[src/rtl/mmio_pkg.sv]
// Shared types and constants for the MMIO serial transmit port.
// Status bit positions and default bus addresses live here.
package mmio_pkg;

  typedef enum logic [2:0] {
    IDLE   = 3'd0,
    START  = 3'd1,
    DATA   = 3'd2,
    PARITY = 3'd3,
    STOP   = 3'd4
  } tx_state_t;

  localparam int ST_FULL  = 0;
  localparam int ST_EMPTY = 1;
  localparam int ST_BUSY  = 2;
  localparam int ST_OVF   = 3;
  localparam int ST_PAR   = 4;

  localparam logic [7:0] TX_ADDR_DEF     = 8'hFF;
  localparam logic [7:0] STATUS_ADDR_DEF = 8'hFE;

endpackage

[src/rtl/mmio_tx_port_fifo.sv]
// Circular-pointer FIFO buffering CPU stores ahead of the serializer.
// A push into a full FIFO is accepted only when a pop happens the same cycle.
module sync_fifo #(
  parameter int DWIDTH = 8,
  parameter int DEPTH  = 4
) (
  input  logic                       clk,
  input  logic                       reset,
  input  logic                       push,
  input  logic                       pop,
  input  logic [DWIDTH-1:0]          din,
  output logic [DWIDTH-1:0]          dout,
  output logic                       full,
  output logic                       empty,
  output logic [$clog2(DEPTH):0]     count
);

  localparam int PW = $clog2(DEPTH);
  localparam int CW = PW + 1;

  logic [DWIDTH-1:0] mem_q [DEPTH];
  logic [DWIDTH-1:0] mem_d [DEPTH];
  logic [PW-1:0]     wr_q, wr_d;
  logic [PW-1:0]     rd_q, rd_d;
  logic [CW-1:0]     cnt_q, cnt_d;
  logic              push_ok, pop_ok;

  assign full    = (cnt_q == CW'(DEPTH));
  assign empty   = (cnt_q == '0);
  assign count   = cnt_q;
  assign dout    = mem_q[rd_q];
  assign pop_ok  = pop && !empty;
  assign push_ok = push && (!full || pop_ok);

  // Next pointers, storage and occupancy
  always_comb begin
    mem_d = mem_q;
    wr_d  = wr_q;
    rd_d  = rd_q;
    cnt_d = cnt_q;
    if (push_ok) begin
      mem_d[wr_q] = din;
      wr_d        = wr_q + PW'(1);
    end
    if (pop_ok) begin
      rd_d = rd_q + PW'(1);
    end
    unique case ({push_ok, pop_ok})
      2'b10:   cnt_d = cnt_q + CW'(1);
      2'b01:   cnt_d = cnt_q - CW'(1);
      default: cnt_d = cnt_q;
    endcase
  end

  // Pointer and count registers
  always_ff @(posedge clk) begin
    if (reset) begin
      wr_q  <= '0;
      rd_q  <= '0;
      cnt_q <= '0;
    end else begin
      wr_q  <= wr_d;
      rd_q  <= rd_d;
      cnt_q <= cnt_d;
    end
  end

  // Storage needs no reset; pointers gate what is visible
  always_ff @(posedge clk) begin
    mem_q <= mem_d;
  end

endmodule

[src/rtl/mmio_tx_port.sv]
// Memory-mapped UART-style transmitter on the CPU store bus.
// Define MMIO_TX_PARITY_EN to add an even-parity bit after the data bits.
module mmio_tx_port
  import mmio_pkg::*;
#(
  parameter int                DWIDTH       = 8,
  parameter int                DEPTH        = 4,
  parameter logic [DWIDTH-1:0] TX_ADDR      = DWIDTH'(TX_ADDR_DEF),
  parameter logic [DWIDTH-1:0] STATUS_ADDR  = DWIDTH'(STATUS_ADDR_DEF),
  parameter int                CLKS_PER_BIT = 4
) (
  input  logic              clk,
  input  logic              reset,
  input  logic              memwrite,
  input  logic [DWIDTH-1:0] dataadr,
  input  logic [DWIDTH-1:0] writedata,
  output logic [DWIDTH-1:0] readdata,
  output logic              tx,
  output logic              tx_busy,
  output logic              overflow
);

  localparam int CW  = (CLKS_PER_BIT > 1) ? $clog2(CLKS_PER_BIT) : 1;
  localparam int BW  = (DWIDTH > 1) ? $clog2(DWIDTH) : 1;
  localparam int FCW = $clog2(DEPTH) + 1;
  localparam logic [CW-1:0] CNT_MAX = CW'(CLKS_PER_BIT - 1);
  localparam logic [BW-1:0] BIT_MAX = BW'(DWIDTH - 1);

  tx_state_t         state_q, state_d;
  logic [CW-1:0]     cnt_q, cnt_d;
  logic [BW-1:0]     bit_q, bit_d;
  logic [DWIDTH-1:0] shift_q, shift_d;
  logic              tx_q, tx_d;
  logic              busy_q, busy_d;
  logic              ovf_q, ovf_d;
`ifdef MMIO_TX_PARITY_EN
  logic              par_q, par_d;
`endif

  logic              push_req, clr_req, pop, drop;
  logic [DWIDTH-1:0] fifo_dout;
  logic              fifo_full, fifo_empty;
  logic [FCW-1:0]    fifo_cnt;

  assign push_req = memwrite && (dataadr == TX_ADDR);
  assign clr_req  = memwrite && (dataadr == STATUS_ADDR);
  // count is used here so a same-cycle pop rescues a store
  assign drop     = push_req && (fifo_cnt == FCW'(DEPTH)) && !pop;

  sync_fifo #(
    .DWIDTH (DWIDTH),
    .DEPTH  (DEPTH)
  ) u_fifo (
    .clk   (clk),
    .reset (reset),
    .push  (push_req),
    .pop   (pop),
    .din   (writedata),
    .dout  (fifo_dout),
    .full  (fifo_full),
    .empty (fifo_empty),
    .count (fifo_cnt)
  );

  // Serializer next state, with tx derived from the state being entered
  always_comb begin
    state_d = state_q;
    cnt_d   = cnt_q;
    bit_d   = bit_q;
    shift_d = shift_q;
    pop     = 1'b0;
`ifdef MMIO_TX_PARITY_EN
    par_d   = par_q;
`endif
    unique case (state_q)
      IDLE: begin
        if (!fifo_empty) begin
          pop     = 1'b1;
          shift_d = fifo_dout;
`ifdef MMIO_TX_PARITY_EN
          par_d   = ^fifo_dout;
`endif
          cnt_d   = '0;
          state_d = START;
        end
      end
      START: begin
        if (cnt_q == CNT_MAX) begin
          cnt_d   = '0;
          bit_d   = '0;
          state_d = DATA;
        end else begin
          cnt_d = cnt_q + CW'(1);
        end
      end
      DATA: begin
        if (cnt_q == CNT_MAX) begin
          cnt_d = '0;
          if (bit_q == BIT_MAX) begin
`ifdef MMIO_TX_PARITY_EN
            state_d = PARITY;
`else
            state_d = STOP;
`endif
          end else begin
            bit_d   = bit_q + BW'(1);
            shift_d = shift_q >> 1;
          end
        end else begin
          cnt_d = cnt_q + CW'(1);
        end
      end
      PARITY: begin
        if (cnt_q == CNT_MAX) begin
          cnt_d   = '0;
          state_d = STOP;
        end else begin
          cnt_d = cnt_q + CW'(1);
        end
      end
      STOP: begin
        if (cnt_q == CNT_MAX) begin
          cnt_d   = '0;
          state_d = IDLE;
        end else begin
          cnt_d = cnt_q + CW'(1);
        end
      end
      default: begin
        cnt_d   = '0;
        state_d = IDLE;
      end
    endcase

    tx_d = 1'b1;
    unique case (state_d)
      START:   tx_d = 1'b0;
      DATA:    tx_d = shift_d[0];
`ifdef MMIO_TX_PARITY_EN
      PARITY:  tx_d = par_d;
`endif
      default: tx_d = 1'b1;
    endcase
    busy_d = (state_d != IDLE);

    ovf_d = ovf_q;
    if (drop) begin
      ovf_d = 1'b1;
    end else if (clr_req) begin
      ovf_d = 1'b0;
    end
  end

  // State, counters, shifter and registered outputs
  always_ff @(posedge clk) begin
    if (reset) begin
      state_q <= IDLE;
      cnt_q   <= '0;
      bit_q   <= '0;
      shift_q <= '0;
      tx_q    <= 1'b1;
      busy_q  <= 1'b0;
      ovf_q   <= 1'b0;
`ifdef MMIO_TX_PARITY_EN
      par_q   <= 1'b0;
`endif
    end else begin
      state_q <= state_d;
      cnt_q   <= cnt_d;
      bit_q   <= bit_d;
      shift_q <= shift_d;
      tx_q    <= tx_d;
      busy_q  <= busy_d;
      ovf_q   <= ovf_d;
`ifdef MMIO_TX_PARITY_EN
      par_q   <= par_d;
`endif
    end
  end

  // Status read port, zero outside the status address
  always_comb begin
    readdata = '0;
    if (dataadr == STATUS_ADDR) begin
      readdata[ST_FULL]  = fifo_full;
      readdata[ST_EMPTY] = fifo_empty;
      readdata[ST_BUSY]  = busy_q;
      readdata[ST_OVF]   = ovf_q;
`ifdef MMIO_TX_PARITY_EN
      readdata[ST_PAR]   = 1'b1;
`endif
    end
  end

  assign tx       = tx_q;
  assign tx_busy  = busy_q;
  assign overflow = ovf_q;

endmodule
[config.mk]
export PLATFORM = ihp-sg13g2
export DESIGN_NAME = mmio_tx_port
export DESIGN_NICKNAME = d
export VERILOG_FILES = /design/src/rtl/mmio_pkg.sv /design/src/rtl/mmio_tx_port_fifo.sv /design/src/rtl/mmio_tx_port.sv
export SDC_FILE = /design/constraint.sdc
export NUM_CORES = 1
export LEC_CHECK = 0
export BUFFER_PORTS_ARGS = -buffer_cell sg13g2_buf_2
export CORE_MARGIN = 20
export CORE_UTILIZATION = 37
export DETAILED_ROUTE_END_ITERATION = 8
export GPL_TIMING_DRIVEN = 0
export SETUP_SLACK_MARGIN = 0.02
export SLEW_MARGIN = 20
export SYNTH_ARGS = -nofsm -noshare
export SYNTH_HDL_FRONTEND = slang
export SYNTH_HIERARCHICAL = 1
export SYNTH_SLANG_ARGS = --single-unit
export TNS_END_PERCENT = 5
[constraint.sdc]
create_clock -name clk -period 4.54 [get_ports clk]
set_input_delay 0.681 -clock clk [delete_from_list [all_inputs] [get_ports clk]]
set_output_delay 0.681 -clock clk [all_outputs]
set_load 0.005 [all_outputs]
### After elaboration in Yosys (flattened, before gate mapping)

Cells that the tools add are included.

| operators by class | value |
|---|---|
| $add $sub $neg | 6 |
| $lt $le $gt $ge | 3 |
| equal/unequal tests | 17 |
| multiplexer cells | 31 |
| bitwise logic cells | 2 |
| reduce and logical (&&, ||, !) cells | 21 |

Operators with widths:

| operator | number |
|---|---|
| 8-bit 2-to-1 mux | 6 |
| 32-bit bitwise mux | 1 |
| 3-bit 2-to-1 mux | 9 |
| 8-bit binary-select mux with 2-bit select | 1 |
| 8-bit demux with 2-bit select | 1 |
| 8-bit == test, second input constant | 2 |
| 8-bit one-hot mux with 2 select lines | 1 |
| 3-bit one-hot mux with 5 select lines | 1 |
| 3-bit one-hot mux with 2 select lines | 2 |
| 3-bit by 2-bit == test with 1-bit output, second input constant | 3 |
| 3-bit == test, second input constant | 3 |
| 2-bit != test, second input constant | 4 |
| 4-bit AND reduction | 2 |
| 2-bit nonzero test | 4 |
| 1-bit logical AND | 7 |
| 2-bit by 1-bit adder with 2-bit output, second input constant | 3 |
| 3-bit by 1-bit adder with 3-bit output, second input constant | 2 |
| 3-bit by 1-bit == test with 1-bit output, second input constant | 2 |
| 3-bit greater-or-equal comparator, second input constant | 2 |
| 3-bit logical NOT | 2 |
| 2-bit NOT with 3-bit output | 2 |
| 2-bit == test, second input constant | 2 |
| 1-bit 2-to-1 mux | 4 |
| 2-bit 2-to-1 mux | 2 |
| 10 further kinds | 12 |

| storage, ports and cells | value |
|---|---|
| flip-flop bits (word level) | 58 |
| output and inout port bits | 11 |
| logic and storage cells | 95 |

### Logic depth before layout (Yosys ltp)

Gate-level depths: netlist of run 1.

| depth | value |
|---|---|
| depth in word-level cells | 8 |
| gate-level depth with buffers | 10 |
| mapped depth without buffers | 8 |

### Cells and area by module

The synthesis of run 1 kept the hierarchy.

By module, submodules not included:

| module | times used | cells each | area each (sq um) |
|---|---|---|---|
| sync_fifo | 1 | 127 | 3311.3 |
| mmio_tx_port | 1 | 129 | 1984.6 |

### Least setup slack after synthesis of run 1

Ideal clock, no wire load.

| path | value |
|---|---|
| path type | input-to-reg |
| start | in dataadr[3] |
| end | reg u_fifo/mem_q[10] (netlist name) |
| library setup time | 123 ps |
| arrival time | 1827 ps |
| required time | 4417 ps |
| slack | 2590 ps |
| stages on the path | 5 |
| path buffers | 0 |
| cell sequence | nand4_1 > nor3_1 > o21ai_1 > nor3_2 > mux2_2 |

| between the ends | value |
|---|---|
| cells in the longest elaborated chain, start to end | 3 |

Ends and longest elaborated chain:

| element | line | RTL |
|---|---|---|
| start, declared | mmio_tx_port.sv:15 | `input logic [DWIDTH-1:0] dataadr,` |
| 8-bit == test | mmio_tx_port.sv:45 | `assign push_req = memwrite && (dataadr == TX_ADDR);` |
| 1-bit logical AND | mmio_tx_port.sv:45 |  |
| net push_req | mmio_tx_port.sv:40 | `logic push_req, clr_req, pop, drop;` |
| 1-bit logical AND | mmio_tx_port_fifo.sv:33 | `assign push_ok = push && (!full \|\| pop_ok);` |
| end signal, assigned | mmio_tx_port_fifo.sv:70 | `mem_q <= mem_d;` |
| end, declared | mmio_tx_port_fifo.sv:21 | `logic [DWIDTH-1:0] mem_q [DEPTH];` |

The timed path passes the listed nets, and every way through them passes these cells.
A chain may end at the register's enable or synchronous reset.

### Worst setup path in the final report of run 1

| path | value |
|---|---|
| start | reg u_fifo.cnt_q[1] (netlist: u_fifo/count[1]) |
| end | reg u_fifo/mem_q[26] (netlist name) |

| between the ends | value |
|---|---|
| cells in the longest elaborated chain, start to end | 6 |
| elaborated cells between the ends (all ways) | 9 |

Ends and longest elaborated chain:

| element | line | RTL |
|---|---|---|
| start, declared | mmio_tx_port_fifo.sv:25 | `logic [CW-1:0] cnt_q, cnt_d;` |
| start signal, assigned | mmio_tx_port_fifo.sv:64 | `cnt_q <= cnt_d;` |
| 3-bit logical NOT | mmio_tx_port_fifo.sv:29 | `assign empty = (cnt_q == '0);` |
| net fifo_empty | mmio_tx_port.sv:42 | `logic fifo_full, fifo_empty;` |
| 1-bit 2-to-1 mux | mmio_tx_port.sv:77 | `if (!fifo_empty) begin` |
| 1-bit 2-to-1 mux | mmio_tx_port.sv:75 | `unique case (state_q)` |
| net pop | mmio_tx_port.sv:40 |  |
| 1-bit logical AND | mmio_tx_port_fifo.sv:32 | `assign pop_ok = pop && !empty;` |
| 1-bit logical OR | mmio_tx_port_fifo.sv:33 |  |
| 1-bit logical AND | mmio_tx_port_fifo.sv:33 |  |

The timed path passes the listed nets, and every way through them passes these cells.

==> impl_results.md, run 1 <==
* Period utilization at 55.9%
* Initial DRC count at 57
* Multi-input logic area at 2240 sq um
* Mux contribution to synthesized area at 18.0%
* Worst Tran Pin Value at 0.482 ns
* Worst path required time at 4.75 ns
* Tmin final at 2.54 ns
* Root Buffer: buf_4
* Placed cell area at 6020 sq um
* Most frequent cells in the layout: dfrbpq_1 (58), tiehi (58), buf_2 (26)
* Clk sinks at 58
* Die width at 160 um
* Clock transition at path regs at 0.03 ns
* Crit path kind: reg2reg
* ANT cells at 0
* Avg Inst Size Synth at 20.7 sq um
* Synthesis-to-finish area growth at 21.8%
* Clock skew at 0.00583 ns
* CTS buffer count at 17
* WHS at 0.306 ns
* Unique masters post-synth at 37
* Pwr per Cell Area at 179 nW/um^2
* Critical R2R Launch: u_fifo/count[1]$_SDFFE_PP0P_
* Nets@finish at 388
* Design area at 6450 sq um
* CP Data Arrival Time at 2.75 ns
* Clock Latency Late Sink at 0.33 ns
* Peak supply drop at 4280 uV
* # setup viols final at 0
* Xor/xnor share of the synthesized area at 1.92%
* Crit path launch type: flop
* Overall routed net length at 8280 um
* Max Cap Viol at 0
* Achievable frequency at 0.394 GHz
* Antenna-violating nets left at 0
* Detailed-route DRC error count at 0
* Post-CTS setup buffer count at 0
* Reg-to-Reg End: u_fifo/mem_q[26]$_DFFE_PP_
* # Taps at 0
* Violated checks: max-fanout violations
* LEAKAGE at 0.467 uW
* Final number of max-transition violations at 0
* Max-slew headroom at 80.8%
* Number of global-route vias before repair at 2199
* Wl on Metal2 at 4280 um
* Worst reg-to-reg setup slack at 2.00 ns
* Vias per cell at 5.47
* Initial Utilization at 39.2%
* H-tree depth at 4
* Total global routing overflow at 0
* Chip height at 160 um
* Warnings from Yosys at 4
* Port-buffer cells at 25
* Drt pass-1 iters at 4
* Num rows at 30
* Hold Path Class: reg2reg
* Resized Gates After CTS at 0
* CORE AREA at 13500 sq um
* Gpl congestion at 0.555
* Largest net degree at the start of global routing at 17
* Critical Path Sink: u_fifo/mem_q[26]$_DFFE_PP_
* CTS tree: built
* Simple-gate share of the synthesized area at 15.3%
* Non-filler cells, final at 373
* Sum Neg Setup Slack at 0 ns
* Run status: complete, but fails checks
* Initial antenna violation count at 0
* Area fraction in compound gates after synthesis at 7.09%
* Yosys reg bits at 58
* DP HPWL at 6120 um
* Placed cell count at 350
* Final hold vios at 0
* Unrepaired setup endpoints after global routing: no
* Launch point of the worst path: u_fifo/count[1]$_SDFFE_PP0P_
* Routed len/inst at 22.2 um
* R2R depth at 14
* Max-fanout violation count at 1
* Die Area at 25500 sq um
* Register area share after synthesis at 53.7%
* First-pass GRT wire length at 13400 um
* Crit path max fanout at 8
* Synth Cell Area at 5300 sq um
* Main combinational cell family by area after synthesis: multiplexers
* Total global-route track usage at 4.68%
* Wire length on Metal4 at 24 um
* Max Buffers Root-to-Sink at 2
* Vias at 2042
* Syn Inst Count at 256
* Worst setup EP type: flop
* Hold-fix buffer count after cts at 0
* Metal3 wire length at 3980 um
* Fillers at 798
* # IOs at 30
* Storage element area at 2840 sq um
* Share of layout cells above drive strength 1 at 20.1%
worst min-delay path by stage:
stage | startpoint | endpoint | slack, ns | cells past startpoint
6_report | shift_q[1]$_SDFFE_PP0P_ | shift_q[1]$_SDFFE_PP0P_ | 0.31 | 2
5_1_grt | u_fifo/mem_q[6]$_DFFE_PP_ | u_fifo/mem_q[6]$_DFFE_PP_ | 0.32 | 1
4_1_cts | shift_q[3]$_SDFFE_PP0P_ | shift_q[3]$_SDFFE_PP0P_ | 0.31 | 2
3_5_place_dp | shift_q[3]$_SDFFE_PP0P_ | shift_q[3]$_SDFFE_PP0P_ | 0.30 | 2
3_3_place_gp | shift_q[1]$_SDFFE_PP0P_ | shift_q[1]$_SDFFE_PP0P_ | 0.29 | 2
2_1_floorplan | shift_q[1]$_SDFFE_PP0P_ | shift_q[1]$_SDFFE_PP0P_ | 0.28 | 2
per-stage QoR:
stage                     util [%]  power, uW  setup slack, ns
final                         47.8       1150             2.00
after global routing          47.8       1190             1.80
after CTS                     47.8       1160             1.99
after detailed placement      44.6        741             2.02
after global placement        44.1        740             2.14
after floorplan                  -        729             2.59
logic make-up after synthesis:
family / count (synthesis)
AOI/OAI and AO/OA: 38
xor gates and xnor gates: 7
buffers and inverters: 22
DFF: 58
muxes: 42
other: 3
and+or+nand+nor: 86
cell usage after synthesis:
library cell	count	area share, %
buf_1	7	0.96
nand3b_1	5	1.2
nor4_2	1	0.41
tielo	1	0.14
nand2_1	6	0.82
or4_1	1	0.27
or2_2	3	0.62
dfrbpq_1	58	54
mux2_1	18	6.2
mux4_1	8	5.8
nor2_2	3	0.62
nand3_1	12	2.1
mux2_2	16	6.0
or3_1	1	0.24
buf_2	1	0.17
xnor2_1	3	0.82
a21o_1	1	0.24
nand4_1	2	0.41
nor3_1	9	1.5
a21oi_1	16	2.7
o21ai_1	10	1.7
buf_8	1	0.45
a22oi_1	9	1.8
nor2_1	18	2.5
a221oi_1	2	0.55
inv_2	2	0.27
nor3_2	2	0.62
nand2b_1	5	0.86
or2_1	2	0.34
and2_1	6	1.0
inv_1	7	0.72
and3_1	1	0.24
nor2b_1	8	1.4
xor2_1	4	1.1
nor4_1	1	0.21
buf_4	4	1.1
tiehi	2	0.27
report_power, final:
part / total (uW) / internal [uW] / switching, uW
registers: 703 / 699 / 3.67
clock network: 419 / 269 / 149
logic: 32.7 / 15.1 / 17.6
total: 1150 / 983 / 171
layer usage:
layer | vias up | GRT usage (%) | share of wire [%]
Metal1 | 1135 | - | -
Metal2 | 899 | 11.0 | 52
Metal3 | 8 | 8.05 | 48
Metal4 | 0 | 0 | 0.29
Metal5 | - | 0 | 0
worst max-delay path: stages, from the launching register on:
cell      delay, ns
dfrbpq_1       0.20
buf_8          0.08
buf_1          0.14
nor3_1         0.14
inv_1          0.11
nand3_1        0.10
buf_4          0.09
buf_1          0.15
inv_2          0.06
buf_1          0.18
buf_1          0.20
or2_2          0.13
o21ai_1        0.13
nor3_2         0.43
mux2_2         0.27
flip-flops by register name, summed over array words and instances (netlist names):
signal and flops:
bit_q 3, cnt_q 2, overflow 1, shift_q 8, state_q 3, tx 1, tx_busy 1, u_fifo/count 3
u_fifo/mem_q 32, u_fifo/rd_q 2, u_fifo/wr_q 2
area by class of cell:
type                       count  area share (%)
multi-input combinational    173            34.7
buffer                        13            2.19
inverter                       9           0.816
timing repair buffer          35            4.64
clock inverter                 6           0.506
tie                           62            6.98
sequential                    58            44.1
clock buffer                  17            6.08
Power figures use the tool's default switching activity.
==> run 2: changes to the inputs <==
--- a/config.mk
+++ b/config.mk
@@ -5,6 +5,7 @@
 export SDC_FILE = /design/constraint.sdc
 export NUM_CORES = 1
 export LEC_CHECK = 0
+export ABC_AREA = 1
 export BUFFER_PORTS_ARGS = -buffer_cell sg13g2_buf_2
 export CORE_MARGIN = 20
 export CORE_UTILIZATION = 37
==> constraint.sdc (replaced) <==
create_clock -name clk -period 2.3 [get_ports clk]
set_input_delay 0.345 -clock clk [delete_from_list [all_inputs] [get_ports clk]]
set_output_delay 0.345 -clock clk [all_outputs]
set_load 0.005 [all_outputs]
==> run 2 against run 1 <==
The run still ends with max-fanout violations unresolved. Largest cell class unchanged. Critical endpoint is now u_fifo/mem_q[6]$_DFFE_PP_. Sequential share of layout area shrank 0.70 points. Power grew 95%. Worst setup slack lost 1.5 ns.
==> impl_results.md, run 2 <==
* Hold-fix buffer count after cts at 0 (unchanged)
* Port-buffer cells at 25 (unchanged)
* Share of layout cells above drive strength 1 at 15.3% (-4.9 points)
* First-pass GRT wire length at 16000 um (+19%)
* Vias at 2551 (+25%)
* Storage element area at 2840 sq um (unchanged)
* Largest regs: u_fifo/mem_q x32, shift_q x8
* DP HPWL at 7360 um (+20%)
* Largest net degree at the start of global routing at 17 (unchanged)
* Detailed-route DRC error count at 0 (unchanged)
* Total power at 2250 uW (+95%)
* Chip height at 160 um (+0.47%)
* Die Area at 25700 sq um (+0.95%)
* Routed len/inst at 20.7 um (-6.9%)
* Avg Inst Size Synth at 15.3 sq um (-26%)
* Die width at 160 um (+0.47%)
* WHS at 0.253 ns (-0.0521 ns)
* Root Buffer: buf_4
* Number of global-route vias before repair at 2670 (+21%)
* Final number of max-transition violations at 0 (unchanged)
* Pwr per Cell Area at 343 nW/um^2 (+92%)
* Clock transition at path regs at 0.03 ns (about the same)
* Max Buffers Root-to-Sink at 2 (unchanged)
* H-tree depth at 4 (unchanged)
* Synth top area share at 53.0% (-0.67 points)
* Sum Neg Setup Slack at 0 ns (unchanged)
* Max Cap Viol at 0 (unchanged)
* Initial DRC count at 101 (+77%)
* Worst path required time at 2.49 ns (-2.26 ns)
* CTS buffer count at 17 (unchanged)
* Synth Cell Area at 5360 sq um (+1.3%)
* Resized Gates After CTS at 0 (unchanged)
* Run status: complete, but fails checks
* Crit path launch type: flop
* Crit path max fanout at 8 (unchanged)
* Drt pass-1 iters at 4 (unchanged)
* Synthesis-to-finish area growth at 22.2%
* Max-fanout violation count at 1 (unchanged)
* Violated checks: max-fanout violations
* Most frequent cells in the layout: nand2_1 (73), dfrbpq_1 (58), tiehi (58)
* Multi-input logic area at 2110 sq um (-5.9%)
* Most flops, register: u_fifo/mem_q
* R2R depth at 13 (-1)
* Warnings from Yosys at 4 (unchanged)
* Number of flip-flops in the largest register at 32 (unchanged)
* Hold Crit Depth at 3 (+1)
* Antenna-violating nets left at 0 (unchanged)
* Yosys reg bits at 58 (unchanged)
* Peak supply drop at 5500 uV (+29%)
* Unique masters post-synth at 24 (-35%)
* Clock Latency Late Sink at 0.33 ns (about the same)
* Final core utilization at 46.6% (-1.2 points)
* Unrepaired setup endpoints after global routing: no
* Register area share after synthesis at 53.0% (-0.67 points)
* Dominant cell by count in the synthesized netlist: nand2_1
* Syn Inst Count at 350 (+37%)
* Max-slew headroom at 91.3% (+11 points)
* Hold Path Class: in2reg
* Top FF cell, synth: dfrbpq_1
* Nets@finish at 487 (+26%)
* # setup viols final at 0 (unchanged)
* Total global-route track usage at 5.44% (+0.76 points)
* CP Data Arrival Time at 1.95 ns (-0.80 ns)
* # IOs at 30 (unchanged)
* Clk sinks at 58 (unchanged)
* Clock skew at 0.00343 ns (-0.00241 ns)
* Commonest non-fill, non-tap cell in the layout: nand2_1
* Worst setup EP type: flop
* Post-CTS setup buffer count at 0 (unchanged)
* # Taps at 0 (unchanged)
* Fillers at 865 (+8.4%)
* Initial antenna violation count at 0 (unchanged)
* Overall routed net length at 9760 um (+18%)
* Period utilization at 76.4% (+21 points)
* ANT cells at 0 (unchanged)
* Gpl congestion at 0.516 (-6.9%)
* Tmin final at 1.76 ns (-0.780 ns)
* Num rows at 31 (+3.3%)
* Initial Utilization at 38.1% (-1.1 points)
* Total global routing overflow at 0 (unchanged)
* Cell accounting for the most synthesized area: dfrbpq_1
* Synth top area cells: dfrbpq_1 (53%), nand2_1 (9.9%), o21ai_1 (6.3%)
* LEAKAGE at 0.496 uW (+6.0%)
* CTS tree: built
* Achievable frequency at 0.569 GHz (+44%)
* Worst Tran Pin Value at 0.218 ns (-0.264 ns)
* Crit path kind: reg2reg
* Vias per cell at 5.40 (-1.3%)
* Final hold vios at 0 (unchanged)
* CORE AREA at 14100 sq um (+4.2%)
* Most frequent cells after synthesis: nand2_1 (73), dfrbpq_1 (58), o21ai_1 (37), a21oi_1 (35), inv_1 (31)
## run 2: final timing paths
path | startpoint | end | slack [ns]
max | u_fifo/count[2]$_SDFFE_PP0P_ | u_fifo/mem_q[6]$_DFFE_PP_ | 0.54
min | writedata[6] | u_fifo/mem_q[14]$_DFFE_PP_ | 0.25
max reg2reg | u_fifo/count[2]$_SDFFE_PP0P_ | u_fifo/mem_q[6]$_DFFE_PP_ | 0.54
min reg2reg | u_fifo/mem_q[10]$_DFFE_PP_ | u_fifo/mem_q[10]$_DFFE_PP_ | 0.29
## run 2: logic make-up after synthesis
kind of cell | synth area share, %
buf+inv | 7.34
simple gates | 23.4
xor+xnor | 0.541
other cells | 0.406
mux | 0.338
flops | 53.0
compound gates | 15.0
## run 2: layer usage
metal | up-vias | global-route usage, % | part of all wire [%] | wire [um]
Metal2 | 1134 | 13.1 | 52 | 5030
Metal5 | - | 0 | 0 | 0
Metal4 | 0 | 0 | 2.7 | 265
Metal1 | 1372 | - | - | -
Metal3 | 45 | 9.09 | 46 | 4470
## run 2: final cells by class
type                       instances  share of cell area [%]
buffer                            15                    3.21
clock buffer                      17                    5.98
clock inverter                     6                   0.498
inverter                          33                    2.80
multi-input combinational        241                    32.2
sequential                        58                    43.4
tie                               62                    6.87
timing repair buffer              40                    5.12
## run 2: report_power, final
part / switching (uW) / internal (uW)
Clock: 297 / 530
Sequential: 2.18 / 1370
Combinational: 31.8 / 16.6
## run 2: metrics by stage
stage	setup slack [ns]	area (sq um)	cells
global placement	0.744	6020	434
CTS	0.527	6550	472
finish	0.542	6550	472
floorplan	1.01	5790	409
detailed placement	0.537	6130	449
global route	0.332	6550	472
## run 2: worst max-delay path, stage by stage, from the launching register on
cell      delay (ns)
dfrbpq_1        0.22
inv_1           0.09
nand2_2         0.07
inv_1           0.07
nor2_2          0.08
buf_1           0.19
inv_1           0.06
nand3_1         0.07
nand2_2         0.07
nor2_2          0.11
nand2_2         0.17
buf_8           0.12
buf_1           0.16
o21ai_1         0.12
==> run 3: changes to the inputs <==
--- a/config.mk
+++ b/config.mk
@@ -5,7 +5,7 @@
 export SDC_FILE = /design/constraint.sdc
 export NUM_CORES = 1
 export LEC_CHECK = 0
-export ABC_AREA = 1
+export ABC_AREA = 0
 export BUFFER_PORTS_ARGS = -buffer_cell sg13g2_buf_2
 export CORE_MARGIN = 20
 export CORE_UTILIZATION = 37
==> constraint.sdc (replaced) <==
create_clock -name clk -period 1.8 [get_ports clk]
set_input_delay 0.27 -clock clk [delete_from_list [all_inputs] [get_ports clk]]
set_output_delay 0.27 -clock clk [all_outputs]
set_load 0.005 [all_outputs]
==> run 3 against run 2 <==
The flow still finishes with violations (max-fanout violations). Clock power up 28%. Non-clock buffer count up 7. First-iteration DRC count down 31%. Sequential power up 29%. Via count down 17%. Sequential cell count unchanged. Clock skew up 0.0022 ns. Global-route usage down 0.61 points. Critical endpoint is now u_fifo/mem_q[23]$_DFFE_PP_. Largest power group unchanged.
==> impl_results.md, run 3 (synthesis gave the netlist of run 1 again) <==
* Clock Latency Late Sink at 0.33 ns (about the same)
* Clock skew at 0.00565 ns (+0.00222 ns)
* Gpl congestion at 0.555 (+7.4%)
* Crit path kind: reg2reg
* Run status: complete, but fails checks
* Root Buffer: buf_4
* Most frequent cells in the layout: tiehi (58), dfrbpq_1 (57), buf_2 (28)
* Vias per cell at 5.47 (+1.1%)
* Hold Path Class: in2reg
* CTS buffer count at 17 (unchanged)
* Worst Tran Pin Value at 0.486 ns (+0.268 ns)
* # Taps at 0 (unchanged)
* Tmin final at 1.69 ns (-0.0709 ns)
* Detailed-route DRC error count at 0 (unchanged)
* Share of layout cells above drive strength 1 at 22.7% (+7.5 points)
* Port-buffer cells at 25 (unchanged)
* Storage element area at 2840 sq um (about the same)
* Number of flip-flops in the largest register at 32 (unchanged)
* Initial Utilization at 39.2% (+1.1 points)
* Metal3 wire length at 4040 um (-9.6%)
* Dpl ws at -0.718 ns (-1.26 ns)
* Worst reg-to-reg setup slack at 0.11 ns (-0.43 ns)
* Synthesis-to-finish area growth at 26.4%
* Nets@finish at 402 (-17%)
* DP HPWL at 6120 um (-17%)
* Overall routed net length at 8620 um (-12%)
* Total global-route track usage at 4.83% (-0.61 points)
* Achievable frequency at 0.593 GHz (+4.2%)
* Crit path launch type: flop
* Final hold vios at 0 (unchanged)
* Commonest non-fill, non-tap cell in the layout: tiehi
* Wl on Metal2 at 4560 um (-9.3%)
* Num rows at 30 (-3.2%)
* Violated checks: max-fanout violations
* CP Data Arrival Time at 1.90 ns (-0.05 ns)
* LEAKAGE at 0.458 uW (-7.5%)
* Antenna-violating nets left at 0 (unchanged)
* Clk sinks at 58 (unchanged)
* Final setup margin at 0.113 ns (-0.429 ns)
* Multi-input logic area at 2250 sq um (+6.6%)
* Drt pass-1 iters at 4 (unchanged)
* Final core utilization at 49.6% (+3.0 points)
* Crit path max fanout at 8 (unchanged)
* Period utilization at 93.7% (+17 points)
* Wire length on Metal4 at 27 um (-90%)
* Max Cap Viol at 0 (unchanged)
* Largest net degree at the start of global routing at 17 (unchanged)
* Chip height at 160 um (-0.47%)
* Routed len/inst at 22.3 um (+7.8%)
* Max-fanout violation count at 1 (unchanged)
* Peak supply drop at 10700 uV (+94%)
* Max-slew headroom at 80.6% (-11 points)
* ANT cells at 0 (unchanged)
* CORE AREA at 13500 sq um (-4.0%)
* Vias at 2115 (-17%)
* Largest regs: u_fifo/mem_q x32, shift_q x8
* Number of global-route vias before repair at 2247 (-16%)
* # IOs at 30 (unchanged)
* Most flops, register: u_fifo/mem_q
* Max Buffers Root-to-Sink at 2 (unchanged)
* Final number of max-transition violations at 0 (unchanged)
* H-tree depth at 4 (unchanged)
* Clock transition at path regs at 0.03 ns (about the same)
* First-pass GRT wire length at 13900 um (-13%)
* Die width at 160 um (-0.47%)
* CTS tree: built
* Initial DRC count at 70 (-31%)
* Worst setup EP type: flop
* Initial antenna violation count at 0 (unchanged)
* Pwr per Cell Area at 435 nW/um^2 (+27%)
* Worst path required time at 2.01 ns (-0.48 ns)
* Fillers at 785 (-9.2%)
* Total global routing overflow at 0 (unchanged)
* Unrepaired setup endpoints after global routing: no
* Total power at 2910 uW (+29%)
* Die Area at 25500 sq um (-0.94%)
* # setup viols final at 0 (unchanged)
-- run 3: what timing repair did --
| action | in CTS | in global routing |
|---|---|---|
| setup endpoints to repair | 43 | 34 |
| hold buffers | 0 | 0 |
| pin swaps | 7 | 4 |
| resized for setup | 12 | 3 |
| setup buffers | 15 | 1 |
-- run 3: layout make-up --
class	count	share of cell area (%)
Tie cell	62	6.72
Sequential cell	58	42.5
Clock buffer	17	5.85
Buffer	13	2.11
Inverter	9	0.813
Timing Repair Buffer	49	7.99
Multi-Input combinational cell	173	33.6
Clock inverter	6	0.488
-- run 3: routing by layer --
metal	global-route usage [%]	up-vias	share of wire [%]
Metal5	0	-	0
Metal4	0	0	0.31
Metal3	8.13	10	47
Metal2	11.5	942	53
Metal1	-	1163	-
-- run 3: path summary, 6_finish.rpt --
path / startpoint / to / depth (start not counted)
max reg2reg: u_fifo/count[1]$_SDFFE_PP0P_ / u_fifo/mem_q[23]$_DFFE_PP_ / 16
min reg2reg: shift_q[1]$_SDFFE_PP0P_ / shift_q[1]$_SDFFE_PP0P_ / 2
min: reset / u_fifo/count[1]$_SDFFE_PP0P_ / 2
max: u_fifo/count[1]$_SDFFE_PP0P_ / u_fifo/mem_q[23]$_DFFE_PP_ / 16
-- run 3: critical path, cell delays in order, from the launching register on --
cell      delay (ns)
dfrbpq_2        0.19
buf_8           0.07
buf_8           0.08
nor3_2          0.10
inv_2           0.05
nand3_1         0.05
buf_4           0.10
buf_8           0.08
inv_2           0.04
buf_8           0.09
buf_8           0.08
or2_2           0.13
o21ai_1         0.09
buf_2           0.12
nor2_2          0.05
buf_8           0.09
mux2_1          0.14
-- run 3: power by group --
part           internal [uW]  switching [uW]  total, uW
Clock                    678             377       1060
Combinational           38.1            44.6       82.8
Sequential              1760            9.28       1770
Total                   2480             431       2910
-- run 3: through the flow --
step,TNS [ns],hold slack (ns),area (sq um),std cells
2_1_floorplan,0,0.282,5720,315
3_3_place_gp,-4.58,0.293,5950,340
3_5_place_dp,-24.23,0.301,6020,350
4_1_cts,0,0.115,6680,388
5_1_grt,0,0.116,6700,387
6_report,0,0.129,6700,387
